## src/rtl/paint_write_arbiter_if.sv

```systemverilog
// Pixel handshake and RAM write bus shared between two requesters and the paint arbiter.
// The arbiter uses the slave modport; the pixel sources and the RAM use the master view.
interface paint_write_arbiter_if #(
    parameter int unsigned ADDR_W = 19
);
    logic              a_valid;
    logic [9:0]        a_x;
    logic [8:0]        a_y;
    logic [2:0]        a_color;
    logic              a_ready;

    logic              b_valid;
    logic [9:0]        b_x;
    logic [8:0]        b_y;
    logic [2:0]        b_color;
    logic              b_ready;

    logic              ram_wren;
    logic [ADDR_W-1:0] ram_wr_addr;
    logic [2:0]        ram_wr_data;
    logic              oob_err;

    modport slave (
        input  a_valid, a_x, a_y, a_color,
        output a_ready,
        input  b_valid, b_x, b_y, b_color,
        output b_ready,
        output ram_wren, ram_wr_addr, ram_wr_data, oob_err
    );

    modport master (
        output a_valid, a_x, a_y, a_color,
        input  a_ready,
        output b_valid, b_x, b_y, b_color,
        input  b_ready,
        input  ram_wren, ram_wr_addr, ram_wr_data, oob_err
    );
endinterface

```

## src/rtl/paint_write_arbiter.sv

```systemverilog
// Sole owner of the paint RAM write port: round-robin between requesters A and B,
// (x,y) to linear address, off-screen drop, and a full-screen clear sweep.
module paint_write_arbiter #(
    parameter int unsigned WIDTH  = 640,
    parameter int unsigned HEIGHT = 480,
    parameter int unsigned ADDR_W = 19
) (
    input  logic clk,
    input  logic reset,
    input  logic clear_req,
    output logic clear_busy,
    paint_write_arbiter_if.slave bus
);
    typedef enum logic {RUN, CLEAR} state_t;

    localparam logic [ADDR_W-1:0] W_A  = ADDR_W'(WIDTH);
    localparam logic [ADDR_W-1:0] LAST = ADDR_W'(WIDTH * HEIGHT - 1);

    state_t            state_q, state_d;
    logic [ADDR_W-1:0] cnt_q, cnt_d;
    logic              prefer_b_q, prefer_b_d;
    logic              wren_q, wren_d;
    logic [ADDR_W-1:0] addr_q, addr_d;
    logic [2:0]        data_q, data_d;
    logic              oob_q, oob_d;
    logic              busy_q, busy_d;

    logic              a_rdy, b_rdy;
    logic [9:0]        px_x;
    logic [8:0]        px_y;
    logic [2:0]        px_c;
    logic              on_screen;

    // Clear request in RUN blocks both requesters so the clear wins a tie.
    always_comb begin
        a_rdy = 1'b0;
        b_rdy = 1'b0;
        if (state_q == RUN && !clear_req) begin
            if (bus.a_valid && bus.b_valid) begin
                a_rdy = !prefer_b_q;
                b_rdy = prefer_b_q;
            end else begin
                a_rdy = bus.a_valid;
                b_rdy = bus.b_valid;
            end
        end
    end

    assign px_x      = b_rdy ? bus.b_x     : bus.a_x;
    assign px_y      = b_rdy ? bus.b_y     : bus.a_y;
    assign px_c      = b_rdy ? bus.b_color : bus.a_color;
    assign on_screen = (32'(px_x) < WIDTH) && (32'(px_y) < HEIGHT);

    always_comb begin
        state_d    = state_q;
        cnt_d      = cnt_q;
        prefer_b_d = prefer_b_q;
        wren_d     = 1'b0;
        addr_d     = addr_q;
        data_d     = data_q;
        oob_d      = 1'b0;
        busy_d     = 1'b0;
        case (state_q)
            RUN: begin
                if (clear_req) begin
                    state_d = CLEAR;
                    cnt_d   = '0;
                end
                if (a_rdy || b_rdy) begin
                    prefer_b_d = a_rdy;
                    if (on_screen) begin
                        wren_d = 1'b1;
                        addr_d = ADDR_W'(px_y) * W_A + ADDR_W'(px_x);
                        data_d = px_c;
                    end else begin
                        oob_d = 1'b1;
                    end
                end
            end
            CLEAR: begin
                wren_d = 1'b1;
                busy_d = 1'b1;
                addr_d = cnt_q;
                data_d = '0;
                if (cnt_q == LAST) begin
                    state_d = RUN;
                end else begin
                    cnt_d = cnt_q + 1'b1;
                end
            end
            default: state_d = RUN;
        endcase
    end

    always_ff @(posedge clk or negedge reset) begin
        if (!reset) begin
            state_q    <= RUN;
            cnt_q      <= '0;
            prefer_b_q <= 1'b0;
            wren_q     <= 1'b0;
            addr_q     <= '0;
            data_q     <= '0;
            oob_q      <= 1'b0;
            busy_q     <= 1'b0;
        end else begin
            state_q    <= state_d;
            cnt_q      <= cnt_d;
            prefer_b_q <= prefer_b_d;
            wren_q     <= wren_d;
            addr_q     <= addr_d;
            data_q     <= data_d;
            oob_q      <= oob_d;
            busy_q     <= busy_d;
        end
    end

    assign bus.a_ready     = a_rdy;
    assign bus.b_ready     = b_rdy;
    assign bus.ram_wren    = wren_q;
    assign bus.ram_wr_addr = addr_q;
    assign bus.ram_wr_data = data_q;
    assign bus.oob_err     = oob_q;
    assign clear_busy      = busy_q;
endmodule
```

## src/flat_wrapper.sv

```systemverilog
// flat-port wrapper written by rule: the top's interface ports become plain ports
module paint_write_arbiter_flat 
#(
    parameter int unsigned WIDTH  = 640,
    parameter int unsigned HEIGHT = 480,
    parameter int unsigned ADDR_W = 19
)
  (clk, reset, clear_req, clear_busy, bus_a_valid, bus_a_x, bus_a_y, bus_a_color, bus_a_ready, bus_b_valid, bus_b_x, bus_b_y, bus_b_color, bus_b_ready, bus_ram_wren, bus_ram_wr_addr, bus_ram_wr_data, bus_oob_err);
  paint_write_arbiter_if #(.ADDR_W(ADDR_W)) bus_i ();
  input  logic clk;
  input  logic reset;
  input  logic clear_req;
  output logic clear_busy;
  input wire logic [$bits(bus_i.a_valid)-1:0] bus_a_valid;
  input wire logic [$bits(bus_i.a_x)-1:0] bus_a_x;
  input wire logic [$bits(bus_i.a_y)-1:0] bus_a_y;
  input wire logic [$bits(bus_i.a_color)-1:0] bus_a_color;
  output wire logic [$bits(bus_i.a_ready)-1:0] bus_a_ready;
  input wire logic [$bits(bus_i.b_valid)-1:0] bus_b_valid;
  input wire logic [$bits(bus_i.b_x)-1:0] bus_b_x;
  input wire logic [$bits(bus_i.b_y)-1:0] bus_b_y;
  input wire logic [$bits(bus_i.b_color)-1:0] bus_b_color;
  output wire logic [$bits(bus_i.b_ready)-1:0] bus_b_ready;
  output wire logic [$bits(bus_i.ram_wren)-1:0] bus_ram_wren;
  output wire logic [$bits(bus_i.ram_wr_addr)-1:0] bus_ram_wr_addr;
  output wire logic [$bits(bus_i.ram_wr_data)-1:0] bus_ram_wr_data;
  output wire logic [$bits(bus_i.oob_err)-1:0] bus_oob_err;
  assign bus_i.a_valid = bus_a_valid;
  assign bus_i.a_x = bus_a_x;
  assign bus_i.a_y = bus_a_y;
  assign bus_i.a_color = bus_a_color;
  assign bus_a_ready = bus_i.a_ready;
  assign bus_i.b_valid = bus_b_valid;
  assign bus_i.b_x = bus_b_x;
  assign bus_i.b_y = bus_b_y;
  assign bus_i.b_color = bus_b_color;
  assign bus_b_ready = bus_i.b_ready;
  assign bus_ram_wren = bus_i.ram_wren;
  assign bus_ram_wr_addr = bus_i.ram_wr_addr;
  assign bus_ram_wr_data = bus_i.ram_wr_data;
  assign bus_oob_err = bus_i.oob_err;
  paint_write_arbiter #(.WIDTH(WIDTH), .HEIGHT(HEIGHT), .ADDR_W(ADDR_W)) u_core (.clk(clk), .reset(reset), .clear_req(clear_req), .clear_busy(clear_busy), .bus(bus_i));
endmodule
```

## config.mk

```make
export PLATFORM = ihp-sg13g2
export DESIGN_NAME = paint_write_arbiter_flat
export DESIGN_NICKNAME = d
export VERILOG_FILES = /design/src/rtl/paint_write_arbiter_if.sv /design/src/rtl/paint_write_arbiter.sv /design/src/flat_wrapper.sv
export SDC_FILE = /design/constraint.sdc
export NUM_CORES = 1
export LEC_CHECK = 0
export BUFFER_PORTS_ARGS = -buffer_cell sg13g2_buf_4
export CELL_PAD_IN_SITES_DETAIL_PLACEMENT = 0
export CELL_PAD_IN_SITES_GLOBAL_PLACEMENT = 1
export CORE_MARGIN = 20
export CORE_UTILIZATION = 35
export CTS_BUF_LIST = sg13g2_buf_8
export DETAILED_ROUTE_END_ITERATION = 7
export PLACE_DENSITY_LB_ADDON = 0.1
export SYNTH_ARGS = -nofsm -noshare
export SYNTH_HDL_FRONTEND = slang
export SYNTH_SLANG_ARGS = --single-unit
```

## constraint.sdc

```tcl
create_clock -name clk -period 2.17 [get_ports clk]
set_input_delay 0 -clock clk [delete_from_list [all_inputs] [get_ports clk]]
set_output_delay 0 -clock clk [all_outputs]
set_load 0.01 [all_outputs]
```

Word-level counts from Yosys, hierarchy flattened. Cells that the tools add are included.

ROM bits: 0. Flip-flop bits (word level): 46. Memories kept: 0. Output and inout port bits: 27. Memory bits (writable): 0. Word-level logic and storage cells: 54. Bits in latches: 0.

Add/sub/neg operators: 2. $lt $le $gt $ge: 2. Divide/modulo/power cells: 0. Multipliers: 1. Bitwise gates (word level): 1. Multiplexer cells: 26. Reduce and logical (&&, ||, !) cells: 9. Shifts and indexed selects: 0. Eq/ne operators: 5.

Operator list (number): 19-bit two-way mux (4); 19-bit case mux with 2 select lines (2); 19-bit by 1-bit adder with 19-bit output (second input constant) (1); 19-bit by 10-bit adder with 19-bit output (1); 19-bit == test (second input constant) (1); 9-bit by 3-bit multiplier with 12-bit output (second input constant) (1); 1-bit two-way mux (12); 10-bit less-than comparator (second input constant) (1); 10-bit two-way mux (1); 9-bit less-than comparator (second input constant) (1); 3-bit two-way mux (3); 9-bit two-way mux (1); 2-bit != test (second input constant) (3); 3-bit case mux with 2 select lines (1); 2-bit AND reduction (3); 1-bit case mux with 2 select lines (2); 1-bit logical AND (3); 1-bit zero test (2); 2-bit by 1-bit != test with 1-bit output (second input constant) (1); 1-bit logical OR (1); 1-bit NOT (1).

Logic depth before layout (Yosys ltp). Gate-level depths: netlist of the first run.

Depth after elaboration: 9. Gate-level depth with buffers: 14.

Least setup slack after synthesis of the first run. OpenSTA, ideal clock, no wires.

Path kind: reg2reg. Start: reg u_core.cnt_q[1]. End: reg u_core.cnt_q[6]. Data arrival time: 1709 ps. Period minus slack after synthesis: 1837 ps. Setup time: 128 ps. Stages on the path, launching flop included: 15. Setup slack: 333 ps. Data required time: 2042 ps. Path through: dfrbpq_1 -> buf_8 -> and4_1 -> buf_8 -> nand4_1 -> nor3_2 -> and4_1 -> buf_8 -> nand4_1 -> buf_4 -> o21ai_1 -> buf_4 -> buf_8 -> nand2_1 -> o21ai_1.

Word-level cells in the longest chain between the ends: 3.

RTL lines: start, declared (line paint_write_arbiter.sv:20) `logic [ADDR_W-1:0] cnt_q, cnt_d;`; start signal, assigned (line paint_write_arbiter.sv:107) `cnt_q <= cnt_d;`; 19-bit by 1-bit adder with 19-bit output / 19-bit == test (equally long branches) (line paint_write_arbiter.sv:88, paint_write_arbiter.sv:85); 19-bit two-way mux / 2-bit != test (equally long branches); 19-bit case mux with 2 select lines / 2-bit AND reduction (equally long branches).

Parallel ways exist; a longest one is shown, timed or not. The select of a mux whose other input is x is not followed. A chain may end at the register's enable or synchronous reset.

Final worst setup path of the first run.
Start: reg u_core.cnt_q[1]. End: reg u_core.cnt_q[15].

Same word-level chain as after synthesis.

==> metrics.md, run 1 <==
| Metric | Value |
|---|---|
| Switching Fraction | 0.2112 |
| Netlist cell types | 31 |
| CP Max Fanout | 6 |
| Clock slew at reported path FFs | 30 ps |
| Row Count | 35 |
| Cells on worst reg2reg path | 10 |
| Clk pwr share | 0.213 |
| CP max stage cell | and4_2 |
| Register area | 2253 um^2 |
| # diodes | 0 |
| Die area | 31410 um^2 |
| GR Overflow Total | 0 |
| Hold crit path type | input port to register |
| First-pass GRT wire length | approximately 23000 um |
| Ys Warns | 1 |
| DR WL/cell | between 20 and 30 um |
| Clock latency on the worst-skew pair | 170 ps |
| Critical Path End Type | register |
| Syn Inst Count | 476 |
| Stages on worst setup path | 10 |
| Max-slew violations | 0 |
| Clock Sinks | 46 |
| Cell mode on critical path | o21ai_1 |
| Hold Fails Final Rpt | 0 |
| Minimum clock period | 1902 ps |
| Die Span Y | between 150 and 200 um |
| Port Buf Inserts | 75 |
| Startpoint Class | register |
| Synthesis-to-layout area growth | 19.05% |
| Combinational share of power | 0.210 |
| FILL cells | between 1000 and 1500 |
| Core area | 18100 um^2 |
| Pin count of the biggest net entering global routing | 9 |
| CTS tree | built |
| GRT Overall Usage | 0.06369 |
| Flop pwr share | 0.577 |
| Hold depth | 3 |
| Crit path kind | register to register |
| Number of global-route vias before repair | 3594 |
| Post-DRT Antenna Nets | 0 |
| Worst stage delay on the critical path | 260 ps |
| Placed instance area | 7595 um^2 |
| Iteration-0 DRC Markers | 168 |
| Ports | 76 |
| Worst slew margin | 0.8671 |
| Well Taps | 0 |
| Vias per inst | 6.076 |
| Outcome | complete, no violations |
| Post-Syn Area | about 6600 um^2 |
| Setup Skew | 3.460 ps |
| Hpwl dp | 11980 um |
| Setup_tns | 0 ps |
| Syn_nets | 525 |
| Clock buffer depth | 2 |
| Data required time at the worst endpoint | 2230 ps |
| Worst VDD drop | 4.100 mV |
| RSZ-0062 raised after global routing | no |
| Max_cap viols | 0 |
| Most frequent cells in the layout | buf_4, nand2_1, dfrbpq_1 |
| H-tree depth | 3 |
| Switching Power | roughly 500 uW |
| Setup violations, final | 0 |
| Critical Path, Cell by Cell | and4_1, nand4_1, nor3_2, and4_2, nand4_1, o21ai_1, buf_1, nor3_1, o21ai_1, o21ai_1 |
| Area occupied by multi-input gates | 3725 um^2 |
| Leak | approximately 680 nW |
| Fmax | 525.9 MHz |
| Root buffer cell | buf_8 |
| Drt pass-1 iters | 4 |
| Seq/Total Area, Yosys | 0.3420 |
| Fraction of layout cells with a size suffix above 1 | 0.1667 |
| CTS buffer count | 9 |
| Power density cells | 309.9 nW/um^2 |
| Slew @ Worst Pin | between 300 and 400 ps |
| GPL Wtd Cong | 0.5053 |
| Yosys reg bits | 46 |
| Nets | 613 |
| Pins over their fanout limit | 0 |
| Die W | about 180 um |
| Wirelength, routed | roughly 14000 um |
| DRC viols | 0 |
| Starting Density | 0.3641 |
| Fin crit share | 0.8763 |
| Avg Cell Area, Syn | between 10 and 15 um^2 |
| Final instance area | 7845 um^2 |
| Worst slack at placement | ~160 ps |
| Arrival @ worst endpoint | 1960 ps |
| Initial antenna violation count | 0 |
| Most common cell after layout, fill and taps aside | buf_4 |
| Hold_ws | approximately 12 ps |
| Internal power | 1.917 mW |
| PnR worst setup slack | approximately 270 ps |
| Family with the most delay on the worst path | simple AND/OR/NAND/NOR gates |
| Worst path bufs/invs | 1 |
| Vias | 3427 |
metrics by stage:
| stage | total power, mW | cells | util |
|---|---|---|---|
| 3_3_place_gp | 1.920 | 551 | 0.4196 |
| 2_1_floorplan | 1.736 | 476 | - |
| 3_5_place_dp | 1.928 | 551 | 0.4196 |
| 5_1_grt | 2.545 | 564 | 0.4335 |
| 6_report | 2.431 | 564 | 0.4335 |
| 4_1_cts | 2.454 | 563 | 0.4329 |
layout make-up:
| type | count | share of cell area |
|---|---|---|
| flip-flops and latches | 46 | 0.2872 |
| repair buffers | 123 | 0.1894 |
| clock inverters | 2 | 0.001388 |
| clock buffers | 9 | 0.02706 |
| multi-input cells | 356 | 0.4748 |
| inverters | 28 | 0.02012 |
metal layers:
| layer | global-route usage | wire (um) |
|---|---|---|
| Metal5 | 0 | 0 |
| Metal2 | 0.1610 | 8012 |
| Metal4 | 0 | 123 |
| Metal3 | 0.1008 | 6336 |
flip-flops by register name, summed over array words and instances, names as in the netlist:
register,count
u_core.bus.ram_wr_addr,19
u_core.cnt_q,19
u_core.bus.ram_wr_data,3
u_core.bus.oob_err,1
u_core.bus.ram_wren,1
u_core.clear_busy,1
u_core.prefer_b_q,1
u_core.state_q,1
synth_stat cells:
library cell | n | area [um^2]
and2_1 | 7 | 63.50
nand3b_1 | 3 | 38.10
or3_1 | 4 | 50.80
buf_8 | 4 | 94.35
buf_2 | 7 | 63.50
nand2_1 | 48 | 348.4
a221oi_1 | 8 | 116.1
inv_4 | 1 | 10.89
nor3_1 | 10 | 90.72
buf_4 | 6 | 87.09
or2_1 | 3 | 27.22
nand4_1 | 6 | 65.32
nor2_1 | 30 | 217.7
nor2_2 | 1 | 10.89
and3_1 | 1 | 12.70
buf_1 | 29 | 210.5
mux2_1 | 19 | 344.7
a21oi_1 | 19 | 172.4
nor2b_1 | 24 | 217.7
nor3_2 | 1 | 16.33
nand2b_1 | 11 | 99.79
xor2_1 | 18 | 261.3
a22oi_1 | 34 | 368.9
o21ai_1 | 43 | 390.1
and4_1 | 5 | 72.58
dfrbpq_1 | 46 | 2253
inv_1 | 27 | 147.0
nor4_1 | 1 | 10.89
nand3_1 | 26 | 235.9
xnor2_1 | 32 | 464.5
a21o_1 | 2 | 25.40
worst min-delay path, cell delays in order:
cell and delay (ps):
buf_4 60, nand3_1 40, o21ai_1 50
cells by family after synthesis:
kind of cell / Yosys count / synth area share
compound gates: 106 / 0.1628
mux: 19 / 0.05232
flops: 46 / 0.3420
xor+xnor: 50 / 0.1102
simple gates: 181 / 0.2396
buf+inv: 74 / 0.09308
final timing paths:
| path | start | endpoint | slack, ps |
|---|---|---|---|
| max | u_core.cnt_q[1]$_DFFE_PN0P_ | u_core.cnt_q[15]$_DFFE_PN0P_ | 270 |
| min | bus_b_color[1] | u_core.bus.ram_wr_data[1]$_DFFE_PN0P_ | 10 |
| max reg2reg | u_core.cnt_q[1]$_DFFE_PN0P_ | u_core.cnt_q[15]$_DFFE_PN0P_ | 270 |
| min reg2reg | u_core.prefer_b_q$_DFFE_PN0P_ | u_core.prefer_b_q$_DFFE_PN0P_ | 300 |
| max in group asynchronous | reset | u_core.bus.ram_wr_addr[6]$_DFFE_PN0P_ | 1430 |
| min in group asynchronous | reset | u_core.prefer_b_q$_DFFE_PN0P_ | 40 |
power groups by stage:
stage          clock [mW]  combinational, mW  sequential (mW)
5_1_grt             0.561              0.565             1.42
2_1_floorplan           0              0.346             1.39
3_5_place_dp            0              0.514             1.41
4_1_cts             0.533              0.517             1.40
3_3_place_gp            0              0.509             1.41
6_report            0.518              0.510             1.40
what timing repair did:
action / 4_1_cts / 5_1_grt
gates resized for setup: 0 / 2
setup buffers: 0 / 1
endpoints found under the hold margin: 1 / 0
hold buffers: 1 / 0
setup endpoints to repair: 0 / 7
Note: power is estimated with default switching activity, not from simulation.
==> run 2, diff against run 1 <==
--- a/config.mk
+++ b/config.mk
@@ -6,13 +6,13 @@
 export NUM_CORES = 1
 export LEC_CHECK = 0
 export BUFFER_PORTS_ARGS = -buffer_cell sg13g2_buf_4
-export CELL_PAD_IN_SITES_DETAIL_PLACEMENT = 0
-export CELL_PAD_IN_SITES_GLOBAL_PLACEMENT = 1
+export CELL_PAD_IN_SITES_DETAIL_PLACEMENT = 1
+export CELL_PAD_IN_SITES_GLOBAL_PLACEMENT = 2
 export CORE_MARGIN = 20
 export CORE_UTILIZATION = 35
 export CTS_BUF_LIST = sg13g2_buf_8
 export DETAILED_ROUTE_END_ITERATION = 7
-export PLACE_DENSITY_LB_ADDON = 0.1
+export PLACE_DENSITY = 0.84
 export SYNTH_ARGS = -nofsm -noshare
 export SYNTH_HDL_FRONTEND = slang
 export SYNTH_SLANG_ARGS = --single-unit
==> constraint.sdc (replaced) <==
create_clock -name clk -period 2.05 [get_ports clk]
set_input_delay 0 -clock clk [delete_from_list [all_inputs] [get_ports clk]]
set_output_delay 0 -clock clk [all_outputs]
set_load 0.01 [all_outputs]
==> run 2 against run 1 <==
  * Cell area rose by 0.42%
  * Largest power group unchanged
  * Global-route usage rose by 0.58 points
  * Via count rose by 3.2%
  * Combinational power rose by 8.4%
  * Sequential power rose by 6%
  * Cell count rose by 0.89%
  * Maximum frequency fell by 1.2%
==> metrics.md, run 2 (synthesis results as in run 1) <==
| Metric | Value |
|---|---|
| Outcome | complete, no violations |
| Hold Fails Final Rpt | 0 (unchanged) |
| Leak | 629.6 nW (-7.6%) |
| Row Count | 35 (unchanged) |
| Metal4 wire length | 220 um (+79%) |
| Setup Skew | 3.763 ps (+0.3028 ps) |
| Worst R2R Start | u_core.cnt_q[0]$_DFFE_PN0P_ |
| Number of global-route vias before repair | 3775 (+5.0%) |
| Iteration-0 DRC Markers | 128 (-24%) |
| GRT Overall Usage | 0.06949 (+0.005799) |
| Wirelength, routed | 16020 um (+11%) |
| DR WL/cell | 28.16 um (+9.8%) |
| RR Endpoint | u_core.cnt_q[15]$_DFFE_PN0P_ |
| Combinational share of power | 0.214 (+0.004) |
| Placed instance area | 7564 um^2 (-0.41%) |
| FILL cells | 1319 (+15%) |
| CTS tree | built |
| Fin util | 0.4353 (+0.001804) |
| Nets | 618 (+0.82%) |
| GR Overflow Total | 0 (unchanged) |
| CP Max Fanout | 6 (unchanged) |
| Clk pwr share | 0.212 (about the same) |
| Pins over their fanout limit | 0 (unchanged) |
| Vias | 3537 (+3.2%) |
| Most common cell after layout, fill and taps aside | buf_4 |
| DRC viols | 0 (unchanged) |
| H-tree depth | 3 (unchanged) |
| Critical path startpoint | u_core.cnt_q[0]$_DFFE_PN0P_ |
| Port Buf Inserts | 75 (unchanged) |
| Arrival @ worst endpoint | 1980 ps (+20 ps) |
| Worst VDD drop | 4.808 mV (+17%) |
| DR WL Metal3 | 6563 um (+3.6%) |
| Die area | 31410 um^2 (unchanged) |
| Die Span Y | 177.2 um (unchanged) |
| Flop pwr share | 0.574 (-0.003) |
| Wire length on Metal2 | 9240 um (+15%) |
| Max-slew violations | 0 (unchanged) |
| Flop-to-flop setup slack | 120 ps (-140 ps) |
| PnR worst setup slack | 124.8 ps (-143.6 ps) |
| Switching Fraction | 0.2147 (+0.003462) |
| Most frequent cells in the layout | buf_4, nand2_1, buf_1 |
| Clock Sinks | 46 (unchanged) |
| Crit path kind | register to register |
| Max_cap viols | 0 (unchanged) |
| Drt pass-1 iters | 4 (unchanged) |
| Root buffer cell | buf_8 |
| Fmax | 519.4 MHz (-1.2%) |
| Minimum clock period | 1925 ps (+23.62 ps) |
| Fin crit share | 0.9391 (+0.06282) |
| Die W | 177.2 um (unchanged) |
| Ports | 76 (unchanged) |
| Worst slack at placement | 37.96 ps (-126.2 ps) |
| Pwr Total | 2.587 mW (+6.4%) |
| CTS buffer count | 9 (unchanged) |
| Slew @ Worst Pin | 251.5 ps (-81.58 ps) |
| Worst slew margin | 0.8997 (+0.03253) |
| Final instance area | 7878 um^2 (+0.42%) |
| Internal power | 2.031 mW (+6.0%) |
| Data required time at the worst endpoint | 2110 ps (-120 ps) |
| Critical Path End Type | register |
| Hold crit path type | input port to register |
| CP Capture Point | u_core.cnt_q[15]$_DFFE_PN0P_ |
| Core area | 18100 um^2 (unchanged) |
| First-pass GRT wire length | 24990 um (+8.5%) |
| Vias per inst | 6.216 (+2.3%) |
| Fraction of layout cells with a size suffix above 1 | 0.1617 (-0.004979) |
| Startpoint Class | register |
| Clock slew at reported path FFs | 30 ps (about the same) |
| Hold_ws | 24.62 ps (+12.15 ps) |
| # diodes | 0 (unchanged) |
| Hold_sp | bus_a_valid |
| Cells on worst reg2reg path | 10 (unchanged) |
| Synthesis-to-layout area growth | 19.55% |
| Post-DRT Antenna Nets | 0 (unchanged) |
| Setup violations, final | 0 (unchanged) |
| Starting Density | 0.3641 (unchanged) |
| Pin count of the biggest net entering global routing | 9 (unchanged) |
| Well Taps | 0 (unchanged) |
| Switching Power | 555.4 uW (+8.2%) |
| GPL Wtd Cong | 0.5039 (-0.28%) |
| Clock latency on the worst-skew pair | 180 ps (about the same) |
| Hpwl dp | 13280 um (+11%) |
| Clock buffer depth | 2 (unchanged) |
| Initial antenna violation count | 0 (unchanged) |
| Power density cells | 328.4 nW/um^2 (+6.0%) |
[run 2: cell types whose count changed in the layout (fill, tap and decap cells not counted), moves of 2 or more]
cell | previous run | this run
buf_1 | 41 | 47
buf_8 | 11 | 9
buf_4 | 75 | 77
dlygate4sd3_1 | 1 | 3
buf_2 | 4 | 1
[run 2: worst min path at each step]
stage,endpoint,slack (ps),depth (start not counted)
after floorplan,bus_a_ready,90,2
after global placement,u_core.bus.ram_wr_data[1]$_DFFE_PN0P_,160,3
after detailed placement,u_core.bus.ram_wr_data[1]$_DFFE_PN0P_,170,3
after CTS,u_core.prefer_b_q$_DFFE_PN0P_,10,3
after global routing,u_core.cnt_q[15]$_DFFE_PN0P_,30,1
final,u_core.prefer_b_q$_DFFE_PN0P_,20,3
[run 2: cell type report]
class / count / area, um^2 / area share
Clock buffer: 9 / 212.3 / 0.02695
Clock inverter: 2 / 10.89 / 0.001382
Inverter: 28 / 157.9 / 0.02004
Multi-Input combinational cell: 356 / 3727 / 0.4731
Sequential cell: 46 / 2253 / 0.2860
Timing Repair Buffer: 128 / 1517 / 0.1925
[run 2: power by group through the flow]
stage	registers (mW)	logic, mW	clock network (mW)
final	1.49	0.553	0.549
after CTS	1.49	0.558	0.558
after floorplan	1.47	0.366	0
after global routing	1.50	0.606	0.587
after detailed placement	1.50	0.553	0
after global placement	1.50	0.535	0
[run 2: worst max-delay path, stage by stage, from the launching register on]
cell,delay (ps)
dfrbpq_1,250
and4_2,250
nand4_1,180
nor3_2,170
and4_2,250
nand4_1,140
o21ai_1,200
buf_2,130
nor3_1,50
o21ai_1,130
o21ai_1,70
[run 2: through the flow]
step                std cells  TNS [ps]
floorplan                 476         0
global placement          551         0
detailed placement        551         0
CTS                       565         0
global route              569    -25.51
finish                    569         0
[run 2: layer usage]
layer | vias up | share of wire | GRT usage
Metal5 | - | 0 | 0
Metal4 | 0 | 0.014 | 0.0004371
Metal3 | 42 | 0.41 | 0.1007
Metal2 | 1650 | 0.58 | 0.1874
Metal1 | 1845 | - | -
[run 2: what timing repair did]
action	in CTS	in global routing
hold buffers	3	0
setup buffers	0	4
gates resized for setup	0	5
setup endpoints to repair	0	10
hold endpoints to repair	3	0
==> run 3, diff against run 2 <==
--- a/config.mk
+++ b/config.mk
@@ -10,7 +10,6 @@
 export CELL_PAD_IN_SITES_GLOBAL_PLACEMENT = 2
 export CORE_MARGIN = 20
 export CORE_UTILIZATION = 35
-export CTS_BUF_LIST = sg13g2_buf_8
 export DETAILED_ROUTE_END_ITERATION = 7
 export PLACE_DENSITY = 0.84
 export SYNTH_ARGS = -nofsm -noshare
==> run 3 against run 2 <==
  * Non-clock buffer count rose by 5
  * Hold slack improved by 13 ps
  * Routed wire length rose by 0.45%
  * Sequential power barely moved
  * Combinational power rose by 1%
  * Global-route usage barely moved
  * Critical endpoint unchanged
  * Power fell by 7.3%
  * Via count rose by 0.85%
  * Register-to-register slack barely moved
  * Cell count rose by 0.88%
  * Count of clock-buffer cells in the layout did not move
  * Sequential cell count did not move
==> metrics.md, run 3 (synthesis results as in run 1) <==
| Metric | Value |
|---|---|
| Outcome | complete, no violations |
| Max_cap viols | 0 (unchanged) |
| H-tree depth | 3 (unchanged) |
| Post-DRT Antenna Nets | 0 (unchanged) |
| DR WL/cell | 28.04 um (-0.43%) |
| Critical Path, Cell by Cell | and4_2, nand4_1, nor3_2, and4_2, nand4_1, o21ai_1, buf_2, nor3_1, o21ai_1, o21ai_1 |
| Max-slew violations | 0 (unchanged) |
| Clk pwr share | 0.150 (-0.062) |
| Clock buffer depth | 2 (unchanged) |
| Family with the most delay on the worst path | simple AND/OR/NAND/NOR gates |
| Most common cell after layout, fill and taps aside | buf_4 |
| Pwr Total | 2.399 mW (-7.3%) |
| Root buffer cell | buf_4 |
| Core area | 18100 um^2 (unchanged) |
| DR WL Metal3 | 6612 um (+0.75%) |
| Fin util | 0.4354 (about the same) |
| Worst R2R Start | u_core.cnt_q[0]$_DFFE_PN0P_ |
| Well Taps | 0 (unchanged) |
| Setup Skew | 7.347 ps (+3.584 ps) |
| Most frequent cells in the layout | buf_4, nand2_1, buf_1 |
| CTS tree | built |
| Port Buf Inserts | 75 (unchanged) |
| Critical path startpoint | u_core.cnt_q[0]$_DFFE_PN0P_ |
| Ports | 76 (unchanged) |
| Die area | 31410 um^2 (unchanged) |
| Critical Path End Type | register |
| Data required time at the worst endpoint | 2170 ps (+60 ps) |
| Worst stage delay on the critical path | 250 ps (about the same) |
| Number of global-route vias before repair | 3801 (+0.69%) |
| Hpwl dp | 13280 um (unchanged) |
| Worst path bufs/invs | 1 (unchanged) |
| Starting Density | 0.3641 (unchanged) |
| Crit path kind | register to register |
| Switching Fraction | 0.2193 (+0.004596) |
| Combinational share of power | 0.233 (+0.019) |
| Placed instance area | 7564 um^2 (unchanged) |
| Internal power | 1.873 mW (-7.8%) |
| Vias per inst | 6.214 (about the same) |
| CTS buffer count | 9 (unchanged) |
| Hold_ws | 37.33 ps (+12.70 ps) |
| DRC viols | 0 (unchanged) |
| Leak | 629.3 nW (about the same) |
| CP max stage cell | dfrbpq_1 |
| # diodes | 0 (unchanged) |
| Clock Sinks | 46 (unchanged) |
| CP Max Fanout | 6 (unchanged) |
| Arrival @ worst endpoint | 2040 ps (+60 ps) |
| Pins over their fanout limit | 0 (unchanged) |
| Initial antenna violation count | 0 (unchanged) |
| Synthesis-to-layout area growth | 19.58% (about the same) |
| Setup violations, final | 0 (unchanged) |
| Startpoint Class | register |
| Worst VDD drop | 4.415 mV (-8.2%) |
| Nets | 623 (+0.81%) |
| Worst slew margin | 0.9011 (+0.001392) |
| Pin count of the biggest net entering global routing | 9 (unchanged) |
| Wirelength, routed | 16100 um (+0.45%) |
| Die Span Y | 177.2 um (unchanged) |
| Fraction of layout cells with a size suffix above 1 | 0.1620 (+0.0003337) |
| Row Count | 35 (unchanged) |
| Switching Power | 526.1 uW (-5.3%) |
| Iteration-0 DRC Markers | 145 (+13%) |
| GR Overflow Total | 0 (unchanged) |
| Clock slew at reported path FFs | 50 ps (+20 ps) |
| Vias | 3567 (+0.85%) |
| Final instance area | 7880 um^2 (about the same) |
| First-pass GRT wire length | 25130 um (+0.55%) |
| GRT Overall Usage | 0.06962 (+0.0001268) |
| Minimum clock period | 1924 ps (-1.526 ps) |
| Hold_sp | bus_b_valid |
| Hold crit path type | input port to register |
| Fmax | 519.8 MHz (about the same) |
| Fin crit share | 0.9384 (about the same) |
| GPL Wtd Cong | 0.5039 (unchanged) |
| Slew @ Worst Pin | 248.1 ps (-3.489 ps) |
| Die W | 177.2 um (unchanged) |
| Wire length on Metal2 | 9193 um (-0.51%) |
| Cell mode on critical path | o21ai_1 |
| Hold Fails Final Rpt | 0 (unchanged) |
| Drt pass-1 iters | 4 (unchanged) |
| Clock latency on the worst-skew pair | 240 ps (+60 ps) |
| Flop pwr share | 0.617 (+0.043) |
| Metal4 wire length | 290 um (+32%) |
| Power density cells | 304.5 nW/um^2 (-7.3%) |
[run 3: changes by cell type in the layout (fill, tap and decap cells not counted)]
cell,delta
buf_8,-9
dfrbpq_2,+1
buf_4,+9
dfrbpq_1,-1
dlygate4sd3_1,+5
[run 3: layout make-up]
cell class                 instances  area, um^2
clock buffer                       9       130.6
clock inverter                     2       10.89
fill                            1315       10220
inverter                          28       157.9
multi-input combinational        356        3727
sequential                        46        2255
timing repair buffer             133        1598
[run 3: worst reg2reg max path, stage delays in order, from the launching register on]
cell and delay (ps):
dfrbpq_1 250, and4_2 250, nand4_1 180, nor3_2 170, and4_2 250, nand4_1 140, o21ai_1 200, buf_2 140
nor3_1 50, o21ai_1 120, o21ai_1 70
[run 3: metrics by stage]
stage / std cells / setup WS (ps) / TNS [ps]
after floorplan: 476 / 212.5 / 0
after global placement: 551 / 69.46 / 0
after detailed placement: 551 / 37.96 / 0
after CTS: 570 / 21.63 / 0
after global routing: 574 / -8.241 / -16.94
final: 574 / 126.4 / 0
[run 3: path summary, 6_finish.rpt]
| check | slack, ps | end | cells past startpoint |
|---|---|---|---|
| worst max-delay path | 130 | u_core.cnt_q[15]$_DFFE_PN0P_ | 10 |
| worst min-delay path | 40 | u_core.prefer_b_q$_DFFE_PN0P_ | 3 |
| worst max register to register | 130 | u_core.cnt_q[15]$_DFFE_PN0P_ | 10 |
| worst min register to register | 320 | u_core.prefer_b_q$_DFFE_PN0P_ | 2 |
| max in group asynchronous | 1150 | u_core.bus.ram_wr_addr[9]$_DFFE_PN0P_ | 4 |
| min in group asynchronous | 340 | u_core.cnt_q[15]$_DFFE_PN0P_ | 2 |
[run 3: repair_timing]
item                       4_1_cts  5_1_grt
setup endpoints to repair        0       10
resized for setup                0        6
hold endpoints to repair         8        0
setup buffers                    0        4
hold buffers                     8        0
[run 3: power by group through the flow]
stage | registers, mW | clock network [mW] | logic [mW]
after global routing | 1.50 | 0.398 | 0.612
after detailed placement | 1.50 | 0 | 0.553
final | 1.48 | 0.359 | 0.559
after global placement | 1.50 | 0 | 0.535
after floorplan | 1.47 | 0 | 0.366
after CTS | 1.48 | 0.369 | 0.564
[run 3: per-layer routing]
metal | share of wire | GRT usage | up-vias
Metal1 | - | - | 1853
Metal2 | 0.57 | 0.1861 | 1663
Metal3 | 0.41 | 0.1017 | 51
Metal4 | 0.018 | 0.001020 | 0
Metal5 | 0 | 0 | -
